File: src/rtl/dmem_bridge_pkg.sv
// Shared types for the CPU data-memory bridge: access sizes, FSM states and
// the alignment-fault rule used at request acceptance.
package dmem_bridge_pkg;

  typedef enum logic [1:0] {
    SZ_BYTE = 2'b00,
    SZ_HALF = 2'b01,
    SZ_WORD = 2'b10
  } mem_size_t;

  typedef enum logic [1:0] {
    ST_IDLE,
    ST_ACCESS,
    ST_WAIT,
    ST_RESP
  } dmem_state_t;

  // Size 2'b11 is reserved and always faults.
  function automatic logic access_fault(input logic [1:0] size, input logic [1:0] off);
    case (size)
      SZ_BYTE: access_fault = 1'b0;
      SZ_HALF: access_fault = off[0];
      SZ_WORD: access_fault = |off;
      default: access_fault = 1'b1;
    endcase
  endfunction

endpackage

File: src/rtl/dmem_lane_align.sv
// Combinational byte-lane steering: store byte enables and replicated write
// data, plus load lane extraction with sign/zero extension.
module dmem_lane_align
  import dmem_bridge_pkg::*;
#(
  parameter int DATA_WIDTH = 32
) (
  input  mem_size_t             i_size,
  input  logic [1:0]            i_off,
  input  logic                  i_unsigned,
  input  logic [DATA_WIDTH-1:0] i_wdata,
  input  logic [DATA_WIDTH-1:0] i_rdata,
  output logic [3:0]            o_be,
  output logic [DATA_WIDTH-1:0] o_wdata,
  output logic [DATA_WIDTH-1:0] o_rdata
);

  logic [DATA_WIDTH-1:0] shifted;

  // Move the addressed lane(s) down to bit 0 before extension.
  assign shifted = i_rdata >> {i_off, 3'b000};

  always_comb begin
    o_be    = 4'b1111;
    o_wdata = i_wdata;
    o_rdata = shifted;
    case (i_size)
      SZ_BYTE: begin
        o_be    = 4'b0001 << i_off;
        o_wdata = {4{i_wdata[7:0]}};
        o_rdata = {{24{~i_unsigned & shifted[7]}}, shifted[7:0]};
      end
      SZ_HALF: begin
        o_be    = 4'b0011 << i_off;
        o_wdata = {2{i_wdata[15:0]}};
        o_rdata = {{16{~i_unsigned & shifted[15]}}, shifted[15:0]};
      end
      default: ;
    endcase
  end

endmodule

File: src/rtl/dmem_bridge.sv
// CPU load/store to single-port synchronous RAM bridge with configurable read
// wait states; one access in flight, response pulse per accepted request.
module dmem_bridge
  import dmem_bridge_pkg::*;
#(
  parameter int DATA_WIDTH  = 32,
  parameter int ADDR_WIDTH  = 32,
  parameter int WAIT_STATES = 0
) (
  input  logic                  i_clk,
  input  logic                  i_rst,
  input  logic                  i_req_valid,
  output logic                  o_req_ready,
  input  logic                  i_req_we,
  input  logic [ADDR_WIDTH-1:0] i_req_addr,
  input  logic [DATA_WIDTH-1:0] i_req_wdata,
  input  logic [1:0]            i_req_size,
  input  logic                  i_req_unsigned,
  output logic                  o_rsp_valid,
  output logic [DATA_WIDTH-1:0] o_rsp_rdata,
  output logic                  o_rsp_err,
  output logic                  o_ram_en,
  output logic                  o_ram_we,
  output logic [ADDR_WIDTH-3:0] o_ram_addr,
  output logic [3:0]            o_ram_be,
  output logic [DATA_WIDTH-1:0] o_ram_wdata,
  input  logic [DATA_WIDTH-1:0] i_ram_rdata
);

  localparam logic [2:0] WS = 3'(WAIT_STATES);

  dmem_state_t           state_q, state_d;
  logic [2:0]            cnt_q, cnt_d;
  logic                  hold_q;
  logic                  we_q, uns_q, err_q;
  mem_size_t             size_q;
  logic [ADDR_WIDTH-1:0] addr_q;
  logic [DATA_WIDTH-1:0] wdata_q, rdata_q;

  logic                  accept, req_ready, fault_in, ram_vis, capture;
  logic [3:0]            be;
  logic [DATA_WIDTH-1:0] wdata_rep, rdata_ext;

  assign fault_in = access_fault(i_req_size, i_req_addr[1:0]);
  assign capture  = (state_q == ST_WAIT) && (cnt_q == WS);

  always_comb begin
    state_d   = state_q;
    cnt_d     = cnt_q;
    accept    = 1'b0;
    req_ready = 1'b0;
    case (state_q)
      ST_IDLE: begin
        req_ready = 1'b1;
        cnt_d     = '0;
        if (i_req_valid) begin
          accept  = 1'b1;
          state_d = fault_in ? ST_RESP : ST_ACCESS;
        end
      end
      ST_ACCESS: begin
        cnt_d   = '0;
        state_d = we_q ? ST_RESP : ST_WAIT;
      end
      ST_WAIT: begin
        if (capture) state_d = ST_RESP;
        else         cnt_d   = cnt_q + 3'd1;
      end
      ST_RESP: state_d = ST_IDLE;
      default: state_d = ST_IDLE;
    endcase
  end

  always_ff @(posedge i_clk or posedge i_rst) begin
    if (i_rst) begin
      state_q <= ST_IDLE;
      cnt_q   <= '0;
      hold_q  <= 1'b0;
    end else begin
      state_q <= state_d;
      cnt_q   <= cnt_d;
      hold_q  <= (state_q == ST_ACCESS);
    end
  end

  always_ff @(posedge i_clk or posedge i_rst) begin
    if (i_rst) begin
      we_q    <= 1'b0;
      uns_q   <= 1'b0;
      err_q   <= 1'b0;
      size_q  <= SZ_BYTE;
      addr_q  <= '0;
      wdata_q <= '0;
      rdata_q <= '0;
    end else begin
      if (accept) begin
        we_q    <= i_req_we;
        uns_q   <= i_req_unsigned;
        err_q   <= fault_in;
        size_q  <= mem_size_t'(i_req_size);
        addr_q  <= i_req_addr;
        wdata_q <= i_req_wdata;
      end
      if (capture) rdata_q <= rdata_ext;
    end
  end

  dmem_lane_align #(.DATA_WIDTH(DATA_WIDTH)) u_align (
    .i_size     (size_q),
    .i_off      (addr_q[1:0]),
    .i_unsigned (uns_q),
    .i_wdata    (wdata_q),
    .i_rdata    (i_ram_rdata),
    .o_be       (be),
    .o_wdata    (wdata_rep),
    .o_rdata    (rdata_ext)
  );

  // RAM-side fields are presented for the strobe cycle and the one after it.
  assign ram_vis     = (state_q == ST_ACCESS) || hold_q;
  assign o_ram_en    = (state_q == ST_ACCESS);
  assign o_ram_we    = ram_vis & we_q;
  assign o_ram_addr  = ram_vis ? addr_q[ADDR_WIDTH-1:2] : '0;
  assign o_ram_be    = ram_vis ? be : 4'b0000;
  assign o_ram_wdata = ram_vis ? wdata_rep : '0;

  assign o_req_ready = req_ready & ~i_rst;
  assign o_rsp_valid = (state_q == ST_RESP);
  assign o_rsp_err   = o_rsp_valid & err_q;
  assign o_rsp_rdata = (o_rsp_valid && !we_q && !err_q) ? rdata_q : '0;

endmodule
File: config.mk
export PLATFORM = ihp-sg13g2
export DESIGN_NAME = dmem_bridge
export DESIGN_NICKNAME = d
export VERILOG_FILES = /design/src/rtl/dmem_bridge_pkg.sv /design/src/rtl/dmem_lane_align.sv /design/src/rtl/dmem_bridge.sv
export SDC_FILE = /design/constraint.sdc
export NUM_CORES = 1
export LEC_CHECK = 0
export BUFFER_PORTS_ARGS = -buffer_cell sg13g2_buf_2
export CAP_MARGIN = 5
export CORE_MARGIN = 22
export CORE_UTILIZATION = 35
export CTS_CLUSTER_DIAMETER = 60
export CTS_CLUSTER_SIZE = 4
export DETAILED_ROUTE_END_ITERATION = 16
export GPL_ROUTABILITY_DRIVEN = 0
export SYNTH_ARGS = -nofsm -noshare
export SYNTH_HDL_FRONTEND = slang
export SYNTH_SLANG_ARGS = --single-unit
File: constraint.sdc
create_clock -name i_clk -period 2.33 [get_ports i_clk]
set_input_delay 0.466 -clock i_clk [delete_from_list [all_inputs] [get_ports i_clk]]
set_output_delay 0.466 -clock i_clk [all_outputs]
set_load 0.05 [all_outputs]
# [Word-level counts from Yosys, hierarchy flattened]
# Cells that the tools add are included.
[word_totals] elab_cells=63 input_bits=103 reg_bits=107 output_inout_bits=103
[classes] n_bitwise=7 n_mux=18 addsub=1 reduce_logical=15 n_shift=3 n_eq_ne=9
[ops] op="one-hot mux 32 bit (2 select lines)" count=2
[ops] op="two-way mux 32 bit" count=2
[ops] op=">> shifter 32 x 5 -> 32 bit" count=1
[ops] op="two-way mux 30 bit" count=1
[ops] op="one-hot mux 2 bit (4 select lines)" count=1
[ops] op="one-hot mux 4 bit (2 select lines)" count=1
[ops] op="== test 2 x 1 -> 1 bit (second input constant)" count=3
[ops] op="== test 2 bit (second input constant)" count=3
[ops] op="zero test 2 bit" count=3
[ops] op="two-way mux 2 bit" count=3
[ops] op="!= test 2 bit (second input constant)" count=3
[ops] op="one-hot mux 3 bit (2 select lines)" count=1
[ops] op="AND 1 bit" count=5
[ops] op="two-way mux 1 bit" count=4
[ops] op="two-way mux 4 bit" count=1
[ops] op="AND reduction 2 bit" count=2
[ops] op="OR reduction 2 bit" count=2
[ops] op="<< shifter 1 x 2 -> 4 bit (first input constant)" count=1
[ops] op="<< shifter 2 x 2 -> 4 bit (first input constant)" count=1
[ops] op="adder 3 x 1 -> 3 bit (second input constant)" count=1
[ops] op="logical AND 1 bit" count=3
[ops] op="zero test 3 bit" count=1
[ops] op="two-way mux 3 bit" count=1
[ops] op="one-hot mux 1 bit (3 select lines)" count=1
[ops] op="other kinds (4)" count=6

# [Longest topological paths before layout]
# Gate-level depths: netlist of run 1.
[depth] ltp_word=5 ltp_mapped=8 mapped_depth_nobuf=4

# [Modules after synthesis]
# A second synthesis of run 1 with hierarchy kept.
[hier_totals] hier_cells=553 area_unflattened_um2=10766.3
[modules_own_cells] mod="dmem_bridge" n_inst=1 seq_area_each_um2=5241.8 area_each_um2=8745.4 cells_per_inst=360
[modules_own_cells] mod="dmem_lane_align" n_inst=1 seq_area_each_um2=0.0 area_each_um2=2020.9 cells_per_inst=193

# [Worst setup path before layout of run 1]
# Ideal clock, no wire load.
[synth_path] kind="register -> output" startpoint="reg state_q[0]" endpoint="out o_ram_addr[10]" t_required_ns=1.864 stages_incl_launch_ff=7 slack_ns=0.508 path_buffers=3 t_arrival_ns=1.356 path_cell_list="dfrbpq_1 buf_4 nor2b_1 nor2_1 buf_4 buf_4 nor2b_1"
[synth_via] elab_chain_cells=3
[synth_lines] item="from (decl)" line="dmem_bridge.sv:32" rtl="dmem_state_t state_q, state_d;"
[synth_lines] item="from (signal assigned)" line="dmem_bridge.sv:80" rtl="state_q <= state_d;"
[synth_lines] item="== test 2 x 1 -> 1 bit"
[synth_lines] item="via o_ram_en" line="dmem_bridge.sv:22" rtl="output logic o_ram_en,"
[synth_lines] item="logical OR 1 bit" line="dmem_bridge.sv:120" rtl="assign ram_vis = (state_q == ST_ACCESS) || hold_q;"
[synth_lines] item="two-way mux 30 bit" line="dmem_bridge.sv:123" rtl="assign o_ram_addr = ram_vis ? addr_q[ADDR_WIDTH-1:2] : '0;"
[synth_lines] item="to (decl)" line="dmem_bridge.sv:24" rtl="output logic [ADDR_WIDTH-3:0] o_ram_addr,"
# The timed path passes the listed nets, and every way through them passes these cells.

# [Final worst setup path of run 1]
[layout_path] startpoint="reg state_q[1]" endpoint="out o_ram_wdata[28]"
[layout_via] elab_chain_cells=3
[layout_lines] item="== test 2 x 1 -> 1 bit" line="dmem_bridge.sv:120"
[layout_lines] item="logical OR 1 bit" line="dmem_bridge.sv:120"
[layout_lines] item="two-way mux 32 bit" line="dmem_bridge.sv:125" rtl="assign o_ram_wdata = ram_vis ? wdata_rep : '0;"
[layout_lines] item="to (decl)" line="dmem_bridge.sv:26" rtl="output logic [DATA_WIDTH-1:0] o_ram_wdata,"
# Every way passes these cells.

==> results.tsv, run 1 <==
stage	metric	value	unit
run_status	status	finished with violations	
run_status	failing checks	fanout limit	
synth	Ys Warns	1	
drt	initial drt markers	238	
sta	crit path time final	2.059	ns
sta	final hold vios	0	
synth	post-synth top area share	50.78	%
sta	Worst Hold Margin	0.2880	ns
sta	Slew @ Worst Pin	0.3314	ns
layout	fill cell count	1750	
pwr	Power Density	764.7	nW/µm²
sta	RSZ-0062 raised after global routing	no	
sta	fmax	485.6	MHz
floorplanning	die width	215.7	µm
layout	share of cells above drive strength 1	28.80	%
setup_path	Crit. End Element	output port	
floorplanning	Die Ht	215.7	µm
synth	most frequent cell after synthesis	dfrbpq_1	
clock_tree	H-Tree Depth	4	
synth	Post-Syn Area per Cell	18.40	µm²
hold_path	min-delay src	state_q[1]	
clock_tree	Worst-Skew Late Latency	0.30	ns
setup_path	Crit Path Max Fanout	8	
floorplanning	Boundary Pins	206	
clock_tree	CTS tree	done	
synth	top_reg_cell synth	dfrbpq_1	
synth	Post-Syn Instances	561	
sta	fin crit share	88.38	%
synth	Seq cells post-synth	107	
sta	fin. max-slew vios	0	
drt	final WL	25570	µm
layout	Final nets	916	
floorplanning	Tap Count	0	
global_routing	initial antenna violation count	0	
pwr	total leakage power	1101	nW
pwr	Logic pwr share	42.4	%
clock_tree	Inserted Clock Buffers	17	
setup_path	critical path required time	1.86	ns
drt	Via density	5.616	
synth	net count after synthesis	664	
pwr	total power	9.915	mW
placement	Post-DP HPWL	21240	µm
setup_path	RR Endpoint	rdata_q[27]	
synth	top cells by count, synth	107 x dfrbpq_1, 100 x mux2_1, 54 x a21oi_1, 54 x and2_1, 45 x nand2_1	
floorplanning	std cell rows	45	
pwr	Pint	6.457	mW
sta	Setup TNS Final	0	ns
clock_tree	clk slew on worst S/H paths	0.03	ns
setup_path	worst reg-to-reg setup slack	0.81	ns
synth	cell taking the most area after synthesis	dfrbpq_1	
floorplanning	die area	46550	µm²
global_routing	total gr overflow	0	
layout	Syn-to-layout area delta	25.59	%
clock_tree	hold_buf cts	0	
drt	iteration count of the initial detailed-routing pass	4	
sta	Max-slew headroom	86.78	%
sta	Final setup viols	0	
drt	DRC	0	
global_routing	largest net degree at the start of global routing	17	
pwr	Switching Fraction	34.87	%
drt	via count	4583	
setup_path	cells on worst reg2reg path	6	
setup_path	critical path class	reg -> out	
clock_tree	CTS Buffer Depth	2	
setup_path	CP Launch Type	flop	
clock_tree	post_cts resized	0	
placement	placed cell areas	12190	µm²
clock_tree	clock root cell	buf_8	
placement	IO buf count	205	
synth	Seq/Total Area, Yosys	50.78	%
clock_tree	Setup Buffers After CTS	0	
setup_path	reg2reg start	addr_q[0]	
run	max cap viols	0	
pwr	Psw	3.457	mW
pwr	worst vdd ir	0.008883	V
floorplanning	Initial Utilization	35.42	%
hold_path	Hold Path Class	reg -> reg	
layout	Antenna diodes	0	
synth	Area contributors post-synth	dfrbpq_1 51%, mux2_1 18%, a21oi_1 4.7%, and2_1 4.7%, nor2b_1 3.9%	
pwr	clock network power share	15.7	%
global_routing	GRT Total Usage	7.385	%
setup_path	Worst Path Arrival	1.59	ns
drt	Post-DRT Antenna Nets	0	
global_routing	global-route wire length before repair	37070	µm
hold_path	Worst Hold Depth	1	
layout	final core occ	44.48	%
floorplanning	Core Area	29150	µm²
drt	Routed wire per std cell	31.33	µm
synth	Yosys cell types	29	
sta	max-fanout violation count	1	
layout	Finished Cell Area	12970	µm²
global_routing	vias in the first global route	5129	
hold_path	Hold Path End	cnt_q[1]	
clock_tree	clock sink total	107	
sta	Worst Skew	0.008009	ns
pwr	Flop pwr share	41.8	%
synth	Synth Cell Area	10320	µm²
power groups by stage:
stage | clock network, mW | logic (mW) | registers [mW]
finish | 1.56 | 4.21 | 4.15
global route | 1.66 | 4.52 | 4.24
CTS | 1.59 | 4.24 | 4.17
detailed placement | 0 | 4.23 | 4.18
global placement | 0 | 4.18 | 4.19
floorplan | 0 | 3.34 | 3.99
worst max-delay path by stage:
stage,startpoint,to,cells past startpoint
6_report,state_q[1],o_ram_wdata[28],8
4_1_cts,state_q[1],o_ram_wdata[28],8
3_5_place_dp,state_q[1],o_ram_wdata[25],8
3_3_place_gp,state_q[1],o_ram_wdata[25],8
5_1_grt,state_q[1],o_ram_wdata[24],8
2_1_floorplan,state_q[0],o_ram_addr[10],6
per-layer routing:
layer	up-vias	GRT usage (%)	wire (µm)
Metal4	0	0.08734	327
Metal2	2065	17.02	12540
Metal5	-	0	0
Metal3	34	12.86	12700
Metal1	2484	-	-
sequential cells by signal, indices dropped and copies added (netlist names):
signal,cells
err_q,1
wdata_q,32
size_q,2
hold_q,1
we_q,1
uns_q,1
state_q,2
cnt_q,3
rdata_q,32
addr_q,32
placed cells by master (no fill, tap or decap), types with 2 or more instances in the layout:
master      n
nor2_1     15
and2_1     54
buf_16     16
nor2b_1    44
a21o_1      2
mux2_1    100
inv_2       2
a22oi_1    32
or2_1       9
buf_2     212
nor3_1      2
buf_1      68
nand2_1    45
inv_1      31
dfrbpq_1  107
a21oi_1    54
o21ai_1    12
cell type report:
type	count	area (µm²)	area share (%)
Timing Repair Buffer	280	2417	18.64
Inverter	29	166.9	1.287
Clock inverter	5	27.22	0.2099
Multi-Input combinational cell	378	4364	33.66
Sequential cell	107	5242	40.43
Clock buffer	17	749.3	5.779
critical path, cell delays in order (launching register included):
cell and delay (ns):
dfrbpq_1 0.18, buf_1 0.13, nor2b_1 0.17, nor2_1 0.07, buf_2 0.12, buf_1 0.15, buf_1 0.16, a21oi_1 0.13
buf_2 0.18
per-stage QoR:
stage | worst slack (ns) | cells
after floorplan | 0.5083 | 561
after global placement | 0.6377 | 794
after detailed placement | 0.5845 | 794
after CTS | 0.2504 | 816
after global routing | 0.1214 | 816
final | 0.2709 | 816
cell families after synthesis:
kind of cell,Yosys count,share of synthesized area (%)
xor gates and xnor gates,2,0.2812
AOI/OAI and AO/OA,102,9.691
buffers and inverters,76,6.960
and+or+nand+nor,173,14.34
muxes,101,17.95
DFF,107,50.78
No activity file was read; power rests on OpenSTA's default activity.
==> run 2, diff against run 1 <==
--- a/config.mk
+++ b/config.mk
@@ -9,6 +9,7 @@
 export CAP_MARGIN = 5
 export CORE_MARGIN = 22
 export CORE_UTILIZATION = 35
+export CTS_BUF_LIST = sg13g2_buf_4 sg13g2_buf_8 sg13g2_buf_16
 export CTS_CLUSTER_DIAMETER = 60
 export CTS_CLUSTER_SIZE = 4
 export DETAILED_ROUTE_END_ITERATION = 16
==> constraint.sdc (replaced) <==
create_clock -name i_clk -period 2.45 [get_ports i_clk]
set_input_delay 0.735 -clock i_clk [delete_from_list [all_inputs] [get_ports i_clk]]
set_output_delay 0.735 -clock i_clk [all_outputs]
set_load 0.05 [all_outputs]
==> run 2 against run 1 <==
Net effect: first-iteration DRC count is 8.0% higher; core utilization increased by 0.11 points; register-to-register slack better by 0.21 ns; hold slack better by 0.0072 ns; via count grew 1.1%; count of clock-buffer cells in the layout did not move; non-clock buffer count unchanged; design area rose by 0.24%; critical endpoint is now o_rsp_rdata[13]; the flow still finishes with violations (fanout limit); clock power decreased by 5%; die area did not move; routed wire length shrank 0.90%.
==> results.tsv, run 2 (synthesis results as in run 1) <==
stage	metric	value	unit	change
sta	RSZ-0062 raised after global routing	no		
setup_path	CP max stage delay	0.20	ns	+0.02 ns
setup_path	Worst Path Arrival	1.49	ns	-0.10 ns
clock_tree	clock root cell	buf_8		
clock_tree	CTS tree	done		
hold_path	Hold Path Class	reg -> reg		
drt	Routed wire per std cell	31.05	µm	-0.90%
drt	DRC	0		unchanged
pwr	total leakage power	1099	nW	-0.24%
sta	Worst Skew	0.01375	ns	+0.005737 ns
setup_path	critical path required time	1.71	ns	-0.15 ns
clock_tree	H-Tree Depth	4		unchanged
sta	crit path time final	2.221	ns	
run	max cap viols	0		unchanged
setup_path	crit-path leading delay family	buffers and inverters		
placement	IO buf count	205		unchanged
global_routing	global-route wire length before repair	36550	µm	-1.4%
setup_path	Crit. End Element	output port		
clock_tree	CTS Buffer Depth	2		unchanged
setup_path	most used cell, CP	and2_1		
floorplanning	Boundary Pins	206		unchanged
clock_tree	Inserted Clock Buffers	17		unchanged
floorplanning	die width	215.7	µm	unchanged
global_routing	GRT Total Usage	7.266	%	-0.12 points
sta	Setup TNS Final	0	ns	unchanged
clock_tree	Setup Buffers After CTS	0		unchanged
run_status	failing checks	fanout limit		
sta	final hold vios	0		unchanged
pwr	Power Density	726.3	nW/µm²	-5.0%
setup_path	Crit Path Max Fanout	8		unchanged
sta	Max-slew headroom	84.64	%	-2.1 points
drt	iteration count of the initial detailed-routing pass	4		unchanged
sta	Slew @ Worst Pin	0.3850	ns	+0.05363 ns
drt	final WL	25340	µm	-0.90%
drt	Post-DRT Antenna Nets	0		unchanged
sta	Final setup viols	0		unchanged
floorplanning	Tap Count	0		unchanged
run_status	status	finished with violations		
placement	Post-Place Setup Slack	0.5118	ns	-0.07273 ns
sta	Worst Hold Margin	0.2952	ns	+0.007158 ns
placement	Post-DP HPWL	21250	µm	about the same
global_routing	initial antenna violation count	0		unchanged
global_routing	vias in the first global route	4976		-3.0%
layout	final core occ	44.59	%	+0.11 points
floorplanning	std cell rows	45		unchanged
drt	via count	4634		+1.1%
clock_tree	clock sink total	107		unchanged
sta	fin crit share	90.67	%	
layout	Multi-input gate area	4364	µm²	unchanged
layout	Antenna diodes	0		unchanged
layout	Final nets	916		unchanged
layout	most frequent cells in the layout	212 x buf_2, 107 x dfrbpq_1, 100 x mux2_1		
setup_path	Buf/Inv on CP	4		-1
layout	share of cells above drive strength 1	29.17	%	+0.37 points
layout	Syn-to-layout area delta	25.89	%	
sta	max-fanout violation count	1		unchanged
clock_tree	Worst-Skew Late Latency	0.31	ns	about the same
clock_tree	hold_buf cts	0		unchanged
floorplanning	die area	46550	µm²	unchanged
floorplanning	Core Area	29150	µm²	unchanged
layout	fill cell count	1766		+0.91%
sta	fin. max-slew vios	0		unchanged
floorplanning	Initial Utilization	35.42	%	unchanged
layout	biggest regs	addr_q (32), rdata_q (32), wdata_q (32)		
pwr	worst vdd ir	0.01039	V	+17%
clock_tree	post_cts resized	0		unchanged
clock_tree	clk slew on worst S/H paths	0.03	ns	about the same
drt	Via density	5.679		+1.1%
layout	Reg area	5242	µm²	unchanged
global_routing	total gr overflow	0		unchanged
setup_path	critical path cell sequence	buf_1 > and2_1 > and2_1 > buf_2 > buf_1 > and2_1 > buf_2		
layout	commonest non-fill, non-tap cell in the layout	buf_2		
global_routing	largest net degree at the start of global routing	17		unchanged
setup_path	Max stage delay cell, worst path	dfrbpq_1		
floorplanning	Die Ht	215.7	µm	unchanged
drt	initial drt markers	257		+8.0%
sta	Setup WS post-layout	0.2287	ns	-0.04215 ns
setup_path	critical path class	reg -> out		
setup_path	CP Launch Type	flop		
sta	fmax	450.2	MHz	
## run 2: changes by cell type in the layout (fill, tap and decap cells not counted)
cell and delta:
buf_8 +1, buf_1 -3, buf_4 +2
## run 2: metal layers
metal / vias up / wire length, µm / GRT usage (%)
Metal4: 2 / 517 / 0
Metal5: - / 72 / 0
Metal3: 69 / 12430 / 12.70
Metal1: 2490 / - / -
Metal2: 2073 / 12320 / 16.77
## run 2: through the flow
| stage | power [mW] | cells | cell area [µm²] |
|---|---|---|---|
| floorplan | 6.969 | 561 | 10330 |
| global placement | 7.992 | 794 | 12220 |
| detailed placement | 8.017 | 794 | 12220 |
| CTS | 9.521 | 816 | 13000 |
| global route | 9.933 | 816 | 13000 |
| finish | 9.439 | 816 | 13000 |
## run 2: worst paths after layout
kind | cells past startpoint | startpoint | slack (ns) | end
min in group asynchronous | 2 | i_rst | 0.71 | cnt_q[1]
max reg2reg | 6 | addr_q[1] | 1.02 | rdata_q[30]
max in group asynchronous | 5 | i_rst | 1.14 | rdata_q[10]
max | 7 | state_q[1] | 0.23 | o_rsp_rdata[13]
min | 1 | state_q[1] | 0.30 | cnt_q[0]
min reg2reg | 1 | state_q[1] | 0.30 | cnt_q[0]
## run 2: worst register-to-register path: stages, from the launching register on
cell	delay, ns
dfrbpq_1	0.25
buf_1	0.20
mux2_1	0.21
a221oi_1	0.16
or4_1	0.19
buf_1	0.20
a22oi_1	0.10
## run 2: report_power, final
group	internal (mW)	switching (mW)	total, mW
registers	3.57	0.371	3.94
clock network	0.985	0.497	1.48
logic	1.61	2.40	4.02
## run 2: area by class of cell
class	instances	area share [%]
clock buffer	17	5.766
clock inverter	5	0.2094
inverter	29	1.284
multi-input combinational	378	33.58
sequential	107	40.33
timing repair buffer	280	18.83
==> run 3, diff against run 2 <==
==> constraint.sdc (replaced) <==
create_clock -name i_clk -period 2.8 [get_ports i_clk]
set_input_delay 0.84 -clock i_clk [delete_from_list [all_inputs] [get_ports i_clk]]
set_output_delay 0.84 -clock i_clk [all_outputs]
set_load 0.05 [all_outputs]
==> run 3 against run 2 <==
Net effect: the run still ends with fanout limit unresolved; sequential share of layout area is essentially flat; sequential power shrank 12%; largest power group unchanged; final cell count grew 0.49%; core utilization is essentially flat.
==> results.tsv, run 3 (synthesis results as in run 1) <==
stage	metric	value	unit	change
run_status	status	finished with violations		
run_status	failing checks	fanout limit		
floorplanning	Core Area	29150	µm²	unchanged
drt	Post-DRT Antenna Nets	0		unchanged
clock_tree	Inserted Clock Buffers	17		unchanged
sta	fmax	413.7	MHz	
layout	commonest non-fill, non-tap cell in the layout	buf_2		
clock_tree	CTS Buffer Depth	2		unchanged
sta	Setup TNS Final	0	ns	unchanged
pwr	Logic pwr share	42.6	%	about the same
drt	DRC	0		unchanged
clock_tree	Worst-Skew Late Latency	0.30	ns	about the same
floorplanning	die width	215.7	µm	unchanged
hold_path	Hold Path Class	reg -> reg		
clock_tree	CTS tree	done		
global_routing	largest net degree at the start of global routing	17		unchanged
drt	via count	4676		+0.91%
drt	initial drt markers	223		-13%
clock_tree	Setup Buffers After CTS	0		unchanged
layout	Antenna diodes	0		unchanged
setup_path	critical path required time	1.96	ns	+0.25 ns
global_routing	vias in the first global route	4960		-0.32%
sta	Max-slew headroom	83.36	%	-1.3 points
setup_path	Crit. End Element	output port		
sta	RSZ-0062 raised after global routing	no		
clock_tree	post_cts resized	0		unchanged
pwr	worst vdd ir	0.01035	V	-0.34%
drt	Via density	5.702		+0.41%
sta	final hold vios	0		unchanged
global_routing	GRT Total Usage	7.266	%	unchanged
setup_path	Worst Path Arrival	1.58	ns	+0.09 ns
clock_tree	H-Tree Depth	4		unchanged
floorplanning	Tap Count	0		unchanged
drt	iteration count of the initial detailed-routing pass	4		unchanged
clock_tree	hold_buf cts	0		unchanged
placement	IO buf count	205		unchanged
sta	fin crit share	86.32	%	
sta	crit path time final	2.417	ns	
sta	Worst Skew	0.01194	ns	-0.001805 ns
setup_path	Crit Path Max Fanout	8		unchanged
global_routing	initial antenna violation count	0		unchanged
floorplanning	std cell rows	45		unchanged
clock_tree	clock root cell	buf_8		
pwr	Switching Fraction	34.79	%	+0.15 points
pwr	total power	8.258	mW	-13%
layout	biggest regs	addr_q (32), rdata_q (32), wdata_q (32)		
run	max cap viols	0		unchanged
pwr	Pint	5.384	mW	-13%
drt	Routed wire per std cell	31.02	µm	-0.11%
drt	final WL	25430	µm	+0.37%
pwr	Flop pwr share	41.8	%	about the same
clock_tree	clk slew on worst S/H paths	0.03	ns	about the same
floorplanning	Initial Utilization	35.42	%	unchanged
sta	Slew @ Worst Pin	0.4173	ns	+0.03223 ns
setup_path	CP Launch Type	flop		
floorplanning	Die Ht	215.7	µm	unchanged
pwr	Power Density	635.7	nW/µm²	-12%
pwr	clock network power share	15.6	%	about the same
layout	share of cells above drive strength 1	28.41	%	-0.75 points
setup_path	critical path class	reg -> out		
sta	max-fanout violation count	1		unchanged
layout	most frequent cells in the layout	210 x buf_2, 107 x dfrbpq_1, 100 x mux2_1		
layout	Final nets	920		+0.44%
pwr	total leakage power	1105	nW	+0.55%
global_routing	total gr overflow	0		unchanged
setup_path	worst reg-to-reg setup slack	1.29	ns	+0.27 ns
clock_tree	clock sink total	107		unchanged
floorplanning	die area	46550	µm²	unchanged
floorplanning	Boundary Pins	206		unchanged
global_routing	global-route wire length before repair	36440	µm	-0.31%
pwr	Psw	2.873	mW	-12%
placement	Post-DP HPWL	21250	µm	about the same
layout	Syn-to-layout area delta	25.83	%	about the same
sta	Final setup viols	0		unchanged
sta	fin. max-slew vios	0		unchanged
==> run 3: cell count changes in the layout (fill, tap and decap cells not counted), sizes merged <==
| cell | change |
|---|---|
| buf | +4 |
==> run 3: layout make-up <==
cell class              instances  area, µm²
repair buffers                284       2442
clock buffers                  17      749.3
flip-flops and latches        107       5242
clock inverters                 5      27.22
multi-input cells             378       4364
inverters                      29      166.9
fillers                      1729      16160
==> run 3: per-stage QoR <==
stage / hold slack (ns) / cells / setup slack (ns) / area, µm² / utilization, %
after detailed placement: 0.2892 / 798 / 0.6902 / 12210 / 41.90
after global placement: 0.2797 / 798 / 0.7425 / 12210 / 41.90
final: 0.2915 / 820 / 0.3830 / 12990 / 44.57
after global routing: 0.3057 / 820 / 0.1860 / 12990 / 44.57
after floorplan: 0.2728 / 561 / 0.6043 / 10330 / -
after CTS: 0.2983 / 820 / 0.3548 / 12990 / 44.57
==> run 3: worst max-delay path, cell delays in order, from the launching register on <==
cell and delay (ns):
dfrbpq_1 0.22, nor2b_1 0.09, nor2_1 0.34, buf_1 0.25, buf_1 0.17, a21oi_1 0.06
buf_2 0.15
==> run 3: worst paths after layout <==
kind                            start              end  cells after the start
max                        state_q[1]  o_ram_wdata[24]                      6
max in group asynchronous       i_rst      rdata_q[10]                      5
max reg2reg                 addr_q[0]      rdata_q[30]                      6
min reg2reg                state_q[0]       state_q[0]                      1
min                        state_q[0]       state_q[0]                      1
min in group asynchronous       i_rst            uns_q                      2
==> run 3: metal layers <==
layer | vias to the layer above | GRT usage, % | wire (µm)
Metal1 | 2494 | - | -
Metal2 | 2099 | 16.96 | 12330
Metal3 | 81 | 12.54 | 12460
Metal4 | 2 | 0.01941 | 645
Metal5 | - | 0 | 5
==> run 3: power by group through the flow <==
stage / registers, mW / clock network (mW) / logic [mW]
after floorplan: 3.32 / 0 / 2.78
final: 3.45 / 1.29 / 3.51
after detailed placement: 3.48 / 0 / 3.53
after global routing: 3.54 / 1.36 / 3.78
after global placement: 3.49 / 0 / 3.50
after CTS: 3.47 / 1.31 / 3.54
